==> src/rtl/fetch_ctrl.sv <==
// -----------------------------------------------------------------------------
// fetch_ctrl -- sequencing controller for the Beta instruction fetch stage.
//
// Converts the instruction-memory handshake, the decode-stage hazard and
// redirect requests and the external interrupt line into the fetch stage's
// stall / irq / ir_src_rf controls. It also runs a memory-timeout watchdog
// that latches a fault. No datapath registers live here.
//
// Parameters
//   MEM_TIMEOUT   consecutive un-acked request cycles that trip the watchdog
//                 (2..255)
//
// Ports
//   clk, rst        clock; synchronous active-high reset
//   imem_ack        instruction data for the current address is valid
//   imem_req        fetch request to instruction memory
//   hazard_stall    decode asks the fetch stage to hold
//   redirect        decode is changing flow this cycle
//   supv            supervisor bit of the instruction in RF (masks interrupts)
//   irq_line        level-sensitive interrupt request
//   irq_ack         one-cycle pulse when an interrupt is taken
//   stall, irq      fetch stage controls
//   ir_src_rf       fetch IR source select (DATA / NOP / EXCEPT)
//   fetch_fault     sticky watchdog fault, cleared only by rst
//   perf_stall_cnt  stall cycles outside BOOT/FAULT  (FETCH_CTRL_PERF_EN only)
//   perf_squash_cnt redirect-annulled slots          (FETCH_CTRL_PERF_EN only)
//   state_dbg       current FSM state encoding
//
// Optional feature: define FETCH_CTRL_PERF_EN to build the performance
// counters and their ports. Without it both are absent.
//
// Memory handshake: imem_req is held high for every cycle the controller
// wants an instruction; a cycle with imem_req=1 and imem_ack=1 delivers the
// instruction for the current address. Without an ack the request stays up
// and the same address is presented again the next cycle.
// -----------------------------------------------------------------------------
module fetch_ctrl #(
    parameter int unsigned MEM_TIMEOUT = 16
) (
    input  logic        clk,
    input  logic        rst,
    input  logic        imem_ack,
    output logic        imem_req,
    input  logic        hazard_stall,
    input  logic        redirect,
    input  logic        supv,
    input  logic        irq_line,
    output logic        irq_ack,
    output logic        stall,
    output logic        irq,
    output logic [1:0]  ir_src_rf,
    output logic        fetch_fault,
`ifdef FETCH_CTRL_PERF_EN
    output logic [31:0] perf_stall_cnt,
    output logic [31:0] perf_squash_cnt,
`endif
    output logic [2:0]  state_dbg
);

    // IR source encodings shared with the fetch stage.
    localparam logic [1:0] IR_SRC_DATA   = 2'd0;
    localparam logic [1:0] IR_SRC_NOP    = 2'd1;
    localparam logic [1:0] IR_SRC_EXCEPT = 2'd2;

    localparam logic [7:0] WD_LIMIT = 8'(MEM_TIMEOUT);

    typedef enum logic [2:0] {
        S_BOOT     = 3'd0,
        S_RUN      = 3'd1,
        S_WAIT     = 3'd2,
        S_TAKE_IRQ = 3'd3,
        S_FAULT    = 3'd4
    } state_e;

    state_e     state_q, state_d;
    logic [7:0] wd_q, wd_d;
    logic [7:0] wd_inc;
    // Interrupt arm flag: cleared by a take, set again once supv is seen high.
    // The instruction in RF can still be user-mode for a cycle or two after a
    // take, so this stops a second take before the handler reaches RF.
    logic       armed_q, armed_d;
    logic       take;
    logic       squash;

    assign wd_inc = wd_q + 8'd1;

    always_comb begin
        state_d     = state_q;
        wd_d        = wd_q;
        imem_req    = 1'b0;
        stall       = 1'b1;
        irq         = 1'b0;
        irq_ack     = 1'b0;
        ir_src_rf   = IR_SRC_NOP;
        fetch_fault = 1'b0;
        take        = 1'b0;
        squash      = 1'b0;

        case (state_q)
            S_BOOT: begin
                state_d = S_RUN;
            end

            S_RUN, S_WAIT: begin
                imem_req = 1'b1;
                stall    = ~imem_ack | hazard_stall;
                if (!imem_ack) begin
                    ir_src_rf = IR_SRC_NOP;
                end else if (redirect) begin
                    // Annul the wrong-path slot; only in the ack cycle, so a
                    // redirect held across a wait squashes exactly once.
                    ir_src_rf = IR_SRC_NOP;
                    squash    = 1'b1;
                end else begin
                    ir_src_rf = IR_SRC_DATA;
                end

                // Never take alongside a redirect so the saved XP is the
                // sequential PC.
                take = (state_q == S_RUN) && irq_line && !supv && imem_ack &&
                       !hazard_stall && !redirect && armed_q;

                wd_d = imem_ack ? 8'd0 : wd_inc;

                if (!imem_ack && (wd_inc >= WD_LIMIT)) begin
                    state_d = S_FAULT;
                end else if (take) begin
                    state_d = S_TAKE_IRQ;
                end else if (!imem_ack) begin
                    state_d = S_WAIT;
                end else begin
                    state_d = S_RUN;
                end
            end

            S_TAKE_IRQ: begin
                stall     = 1'b0;
                irq       = 1'b1;
                irq_ack   = 1'b1;
                ir_src_rf = IR_SRC_EXCEPT;
                if (imem_ack) begin
                    wd_d = 8'd0;
                end
                state_d   = S_RUN;
            end

            S_FAULT: begin
                fetch_fault = 1'b1;
            end

            default: begin
                state_d = S_BOOT;
            end
        endcase
    end

    always_comb begin
        armed_d = armed_q;
        if (take) begin
            armed_d = 1'b0;
        end else if (supv) begin
            armed_d = 1'b1;
        end
    end

`ifdef FETCH_CTRL_PERF_EN
    logic [31:0] perf_stall_cnt_q, perf_stall_cnt_d;
    logic [31:0] perf_squash_cnt_q, perf_squash_cnt_d;

    always_comb begin
        perf_stall_cnt_d  = perf_stall_cnt_q;
        perf_squash_cnt_d = perf_squash_cnt_q;
        if (stall && (state_q != S_BOOT) && (state_q != S_FAULT)) begin
            perf_stall_cnt_d = perf_stall_cnt_q + 32'd1;
        end
        if (squash) begin
            perf_squash_cnt_d = perf_squash_cnt_q + 32'd1;
        end
    end

    always_ff @(posedge clk) begin
        if (rst) begin
            perf_stall_cnt_q  <= 32'd0;
            perf_squash_cnt_q <= 32'd0;
        end else begin
            perf_stall_cnt_q  <= perf_stall_cnt_d;
            perf_squash_cnt_q <= perf_squash_cnt_d;
        end
    end

    assign perf_stall_cnt  = perf_stall_cnt_q;
    assign perf_squash_cnt = perf_squash_cnt_q;
`endif

    always_ff @(posedge clk) begin
        if (rst) begin
            state_q <= S_BOOT;
            wd_q    <= 8'd0;
            armed_q <= 1'b1;
        end else begin
            state_q <= state_d;
            wd_q    <= wd_d;
            armed_q <= armed_d;
        end
    end

    assign state_dbg = state_q;

endmodule

==> config.mk <==
export PLATFORM = asap7
export DESIGN_NAME = fetch_ctrl
export DESIGN_NICKNAME = d
export VERILOG_FILES = /design/src/rtl/fetch_ctrl.sv
export SDC_FILE = /design/constraint.sdc
export NUM_CORES = 1
export LEC_CHECK = 0
export ABC_AREA = 1
export BUFFER_PORTS_ARGS = -buffer_cell BUFx2_ASAP7_75t_R
export CORE_ASPECT_RATIO = 2
export CORE_UTILIZATION = 35
export CORNER = WC
export CTS_CLUSTER_SIZE = 14
export DETAILED_ROUTE_END_ITERATION = 8
export HOLD_SLACK_MARGIN = 3.0
export PLACE_DENSITY_LB_ADDON = 0.3
export SYNTH_ARGS = -nofsm -noshare
export SYNTH_HDL_FRONTEND = slang
export SYNTH_SLANG_ARGS = --single-unit
==> constraint.sdc <==
# times in ps, capacitances in fF
create_clock -name clk -period 380 [get_ports clk]
set_input_delay 19 -clock clk [delete_from_list [all_inputs] [get_ports clk]]
set_output_delay 19 -clock clk [all_outputs]
set_load 2 [all_outputs]
==> impl_metrics.ini, run 1 <==
[clocking]
numCtsBuffers = 3
clockBufferDepth = 2
htree_levels = 1
cts_tree = done
post-cts-setup-buffers = 0
clk_pin_slew_ps = 33
root_buffer = BUFx2
clkLatencyLatePin_ps = 59
numClockSinks = 12

[run_status]
outcome = finished, final reports clean

[setup_path]
cp-end-kind = flop
path_buf_inv = 1
path_delay_family = simple AND/OR/NAND/NOR gates
slowest_delay_ps = 106
start_kind = flop
crit_path_top_delay_cell = DFFHQNx1
cp_cell_sequence = NOR2x1 > INVx3 > OA21x2 > NAND2x2 > OR2x2 > AND3x4
critPathRequiredTime_ps = 420
crit_fanout = 6
critPathArrivalTime_ps = 395
critical_path_class = reg2reg

[yosys]
ys_ff_latch = 12
ys.flop_type = DFFHQNx1
yosysUniqueCellTypes = 26
synth.largest_area_cell = DFFHQNx1
syn-mean-instance-area_sq_um = 0.118
synth_fp_nets = 110
synth_top_cell_area_share_pct = 28.7
synth_cells = 103
async_reset_ff_share_pct = 0
yosysWarnings = 1
synth_area_leaders = DFFHQNx1 (29%), NAND2x1 (7.2%), NOR2x1 (6.5%)
synth-seq-area-share_pct = 28.7
syn_area_sq_um = 12.2

[cells_and_area]
fin_area_sq_um = 15.2
num_antenna_cells = 0
layout_common_cells = BUFx2 (23), INVx1 (15), DFFHQNx1 (12), NAND2x1 (10), NOR2x1 (9)
layout-drive-gt1-share_pct = 41.0
fin_nets = 131
final_common_cell = BUFx2
syn_to_final_growth_pct = 24.5
fillers = 206

[route]
m2_length_um = 63
dr_total_vias = 820
ant_nets = 0
post_drt_wl_per_cell_um = 1.12
dr_wl_m3_um = 116
drt-total-wl_um = 203
drt_pass1_iterations = 2
drt-initial-drc-count = 14
drcViolationCount = 0
wl_m4_um = 11
avgViaCountPerCell = 4.51

[power_and_ir_drop]
p_seq_share_pct = 52.8
pwr_density_cell_mw_per_mm2 = 3890
power_switching_share_pct = 27.8
p_leak_uw = 0.182
p_clk_share_pct = 25.8
intPower_uw = 42.4
p_switching_uw = 16.4
vdd_ir_drop_max_mv = 1.61
combPwrFrac_pct = 21.4

[grt]
grt_pass1_vias = 882
grt_max_degree = 7
grt_use_total_pct = 4.39
overflow = 0
grt_pass1_wl_um = 351

[placed_design]
portBuffers = 16
dp_hpwl_um = 184
gp_congestion = 0.482
placed_area_sq_um = 14.7

[timing]
post-route-period-util_pct = 93.3
timing.fmax_mhz = 2820
layout_min_cycle_time_ps = 355
rsz0062_at_grt = false
drv_slew = 0
tns_ps = 0
hold_viol_final = 0
maxSlewHeadroom_pct = 69.2
setup_viol = 0
tightest_slew_ps = 98.6
finalClockSkew_ps = 3.94

[floorplan]
die-area_sq_um = 63.8
ios = 17
die_w_um = 6.17
coreArea_sq_um = 33.2
row_count = 30
die_h_um = 10.3
initial_core_util_pct = 36.7

[min_path]
min_path_type = in2reg

[flow_run]
drv_cap = 0
Yosys cell counts (3+ instances only):
master and number:
INVx1 15, AOI21x1 5, NAND2x2 4, OR3x1 5, NAND2x1 10, DFFHQNx1 12
OA21x2 4, AND2x2 4, OR2x2 4, AO21x1 5, OAI21x1 5, AND3x1 3
NOR2x1 9
final cells by class:
cell class                      count  area [sq um]  area share (%)
Sequential cell                    12          3.50            23.1
Timing Repair Buffer               20          1.46            9.61
Tap cell                           60          1.75            11.5
Inverter                           18         0.948            6.24
Clock buffer                        3         0.219            1.44
Multi-Input combinational cell     69          7.30            48.1
final timing paths:
kind / slack (ps) / cells past startpoint / endpoint / from
worst max register to register: 25 / 6 / wd_q[2]$_SDFFE_PP0P_ / state_dbg[0]$_SDFFE_PP0N_
worst min-delay path: 20 / 4 / state_dbg[1]$_SDFFE_PP0N_ / supv
worst max-delay path: 25 / 6 / wd_q[2]$_SDFFE_PP0P_ / state_dbg[0]$_SDFFE_PP0N_
worst min register to register: 83 / 1 / wd_q[3]$_SDFFE_PP0P_ / wd_q[3]$_SDFFE_PP0P_
cells by family after synthesis:
family	count (synthesis)	synth area share, %
DFF	12	28.7
xor gates and xnor gates	1	1.32
buffers and inverters	22	11.4
and+or+nand+nor	47	40.0
AOI/OAI and AO/OA	21	18.7
stage by stage:
step	util, %	hold WS (ps)	setup WS (ps)	instances	power (uW)
after floorplan	-	10.3	37.0	103	42.8
after global placement	44.3	50.1	30.9	176	44.6
after detailed placement	44.3	50.8	27.5	176	44.7
after CTS	45.7	19.0	23.1	182	59.6
after global routing	45.7	19.8	14.0	182	61.0
final	45.7	20.4	25.3	182	59.0
sequential cells by signal, indices dropped and copies added (netlist names):
register / count
state_dbg: 3
wd_q: 8
armed_q: 1
tightest hold or removal path, delay by kind of cell:
kind | cells | cell delay (ps)
compound gates | 1 | 16
buf+inv | 1 | 20
simple gates | 2 | 48
per-layer routing:
layer | track usage, % | vias to the layer above | part of all wire, %
M3 | 10.1 | 23 | 57
M2 | 6.93 | 425 | 31
M5 | 2.48 | 0 | 5.9
M6 | 0 | 0 | 0
M4 | 1.40 | 11 | 5.4
M1 | - | 361 | -
M7 | 0 | - | 0
repair_timing:
action | CTS | global route
hold endpoints to repair | 2 | 0
hold buffers | 3 | 0
resized for setup | 0 | 0
power by group through the flow:
stage          registers, uW  clock network (uW)  logic (uW)
2_1_floorplan           32.2                   0        10.6
3_3_place_gp            32.3                   0        12.3
3_5_place_dp            32.3                   0        12.4
4_1_cts                 31.2                15.7        12.8
5_1_grt                 31.2                16.6        13.3
6_report                31.2                15.2        12.6
No activity file was read; power rests on OpenSTA's default activity.
==> run 2: changes to the inputs <==
--- a/config.mk
+++ b/config.mk
@@ -9,3 +9,5 @@
 export BUFFER_PORTS_ARGS = -buffer_cell BUFx2_ASAP7_75t_R
-export CORE_ASPECT_RATIO = 2
+export CELL_PAD_IN_SITES_DETAIL_PLACEMENT = 0
+export CELL_PAD_IN_SITES_GLOBAL_PLACEMENT = 1
+export CORE_ASPECT_RATIO = 1.75
 export CORE_UTILIZATION = 35
--- a/constraint.sdc
+++ b/constraint.sdc
@@ -4,2 +4,2 @@
 set_output_delay 19 -clock clk [all_outputs]
-set_load 2 [all_outputs]
+set_load 0.5 [all_outputs]
==> impl_metrics.ini, run 2 (same netlist as run 1, synthesis figures left out) <==
[run_status]
outcome = finished, final reports clean

[floorplan]
ios = 17
initial_core_util_pct = 36.4
die_w_um = 6.46
die_h_um = 9.81
coreArea_sq_um = 33.5
die-area_sq_um = 63.3
row_count = 28

[route]
post_drt_wl_per_cell_um = 1.13
drt-total-wl_um = 203
ant_nets = 0
dr_total_vias = 821
drt-initial-drc-count = 6
drcViolationCount = 0
avgViaCountPerCell = 4.59
drt_pass1_iterations = 2

[timing]
timing.fmax_mhz = 2820
setup_viol = 0
finalClockSkew_ps = 3.95
tightest_slew_ps = 98.4
tns_ps = 0
post-route-period-util_pct = 93.5
rsz0062_at_grt = false
drv_slew = 0
holdWs_ps = 18.1
layout_min_cycle_time_ps = 355
hold_viol_final = 0
maxSlewHeadroom_pct = 69.2

[placed_design]
portBuffers = 16
placed_area_sq_um = 14.6
gp_congestion = 0.484
dp_hpwl_um = 177

[grt]
grt_max_degree = 8
grt_pass1_vias = 861
grt_use_total_pct = 4.46
grt_pass1_wl_um = 359
overflow = 0

[cells_and_area]
syn_to_final_growth_pct = 24.5
fin_nets = 131
num_antenna_cells = 0
regMostFlops = wd_q
layout_common_cells = BUFx2 (23), INVx1 (15), DFFHQNx1 (12), NAND2x1 (10), NOR2x1 (9)
layout-drive-gt1-share_pct = 41.5
largest_reg_flops = 8
final_common_cell = BUFx2
fin_area_sq_um = 15.2

[setup_path]
critPathArrivalTime_ps = 398
critical_path_class = reg2reg
critPathRequiredTime_ps = 422
start_kind = flop
ff2ff_path_depth = 6
crit_fanout = 6
cp-startpoint = state_dbg[0]$_SDFFE_PP0N_
reg2reg_to = wd_q[2]$_SDFFE_PP0P_
cp-end-kind = flop
reg2reg_from = state_dbg[0]$_SDFFE_PP0N_
worstSetupEndpoint = wd_q[2]$_SDFFE_PP0P_
ff2ff_setup_slack_ps = 25

[power_and_ir_drop]
p_leak_uw = 0.184
pwr_density_cell_mw_per_mm2 = 4150
vdd_ir_drop_max_mv = 2.25

[clocking]
cts_tree = done
clkLatencyLatePin_ps = 60
root_buffer = BUFx2
cts_resized = 0
htree_levels = 1
numClockSinks = 12
post-cts-setup-buffers = 0
clockBufferDepth = 2
numCtsBuffers = 3
clk_pin_slew_ps = 36

[flow_run]
drv_cap = 0

[min_path]
min_path_type = in2reg
run 2: cell count changes in the layout (fill, tap and decap cells not counted), sizes merged:
cell,delta
BUF,+1
run 2: timing repair:
action	in CTS	in global routing
hold buffers	3	0
hold endpoints to repair	2	0
setup endpoints to repair	0	0
run 2: metal layers:
layer,global-route usage [%],share of wire (%),vias up,wire length [um]
M1,-,-,362,-
M2,8.18,34,421,70
M4,1.33,6.4,9,13
M5,2.31,3.9,0,8
M7,0,0,-,0
M6,0,0,0,0
M3,9.68,54,29,110
run 2: area by class of cell:
| type | instances | area (sq um) |
|---|---|---|
| Fill cell | 190 | 18.3 |
| Inverter | 18 | 0.948 |
| Tap cell | 56 | 1.63 |
| Timing Repair Buffer | 20 | 1.46 |
| Multi-Input combinational cell | 69 | 7.30 |
| Clock buffer | 4 | 0.335 |
| Sequential cell | 12 | 3.50 |
run 2: metrics by stage:
step	std cells	total power (uW)	utilization, %	worst slack, ps
floorplan	103	42.1	-	37.0
detailed placement	172	43.9	43.7	27.8
finish	179	63.0	45.3	24.9
CTS	179	63.5	45.3	26.1
global route	179	65.0	45.3	9.58
global placement	172	43.9	43.7	31.4
run 2: worst max-delay path, cell delays in order, from the launching register on:
cell and delay [ps]:
DFFHQNx1 107, NOR2x1 42, INVx3 22, OA21x2 60, NAND2x2 30, OR2x2 37
AND3x4 36
run 2: worst min path at each step:
stage / slack [ps] / endpoint / startpoint / cells past startpoint
after detailed placement: 51 / state_dbg[2]$_SDFFE_PP0N_ / rst / 2
final: 18 / state_dbg[1]$_SDFFE_PP0N_ / supv / 4
after floorplan: 10 / state_dbg[2]$_SDFFE_PP0N_ / rst / 1
after CTS: 18 / armed_q$_SDFFE_PP1P_ / supv / 3
after global placement: 51 / state_dbg[2]$_SDFFE_PP0N_ / rst / 2
after global routing: 16 / armed_q$_SDFFE_PP1P_ / supv / 3
run 2: report_power, final:
group / internal, uW / switching [uW] / total, uW
Sequential: 30.2 / 0.877 / 31.1
Clock: 10.0 / 9.99 / 20.0
Combinational: 5.77 / 5.95 / 11.9
Total: 46.0 / 16.8 / 63.0
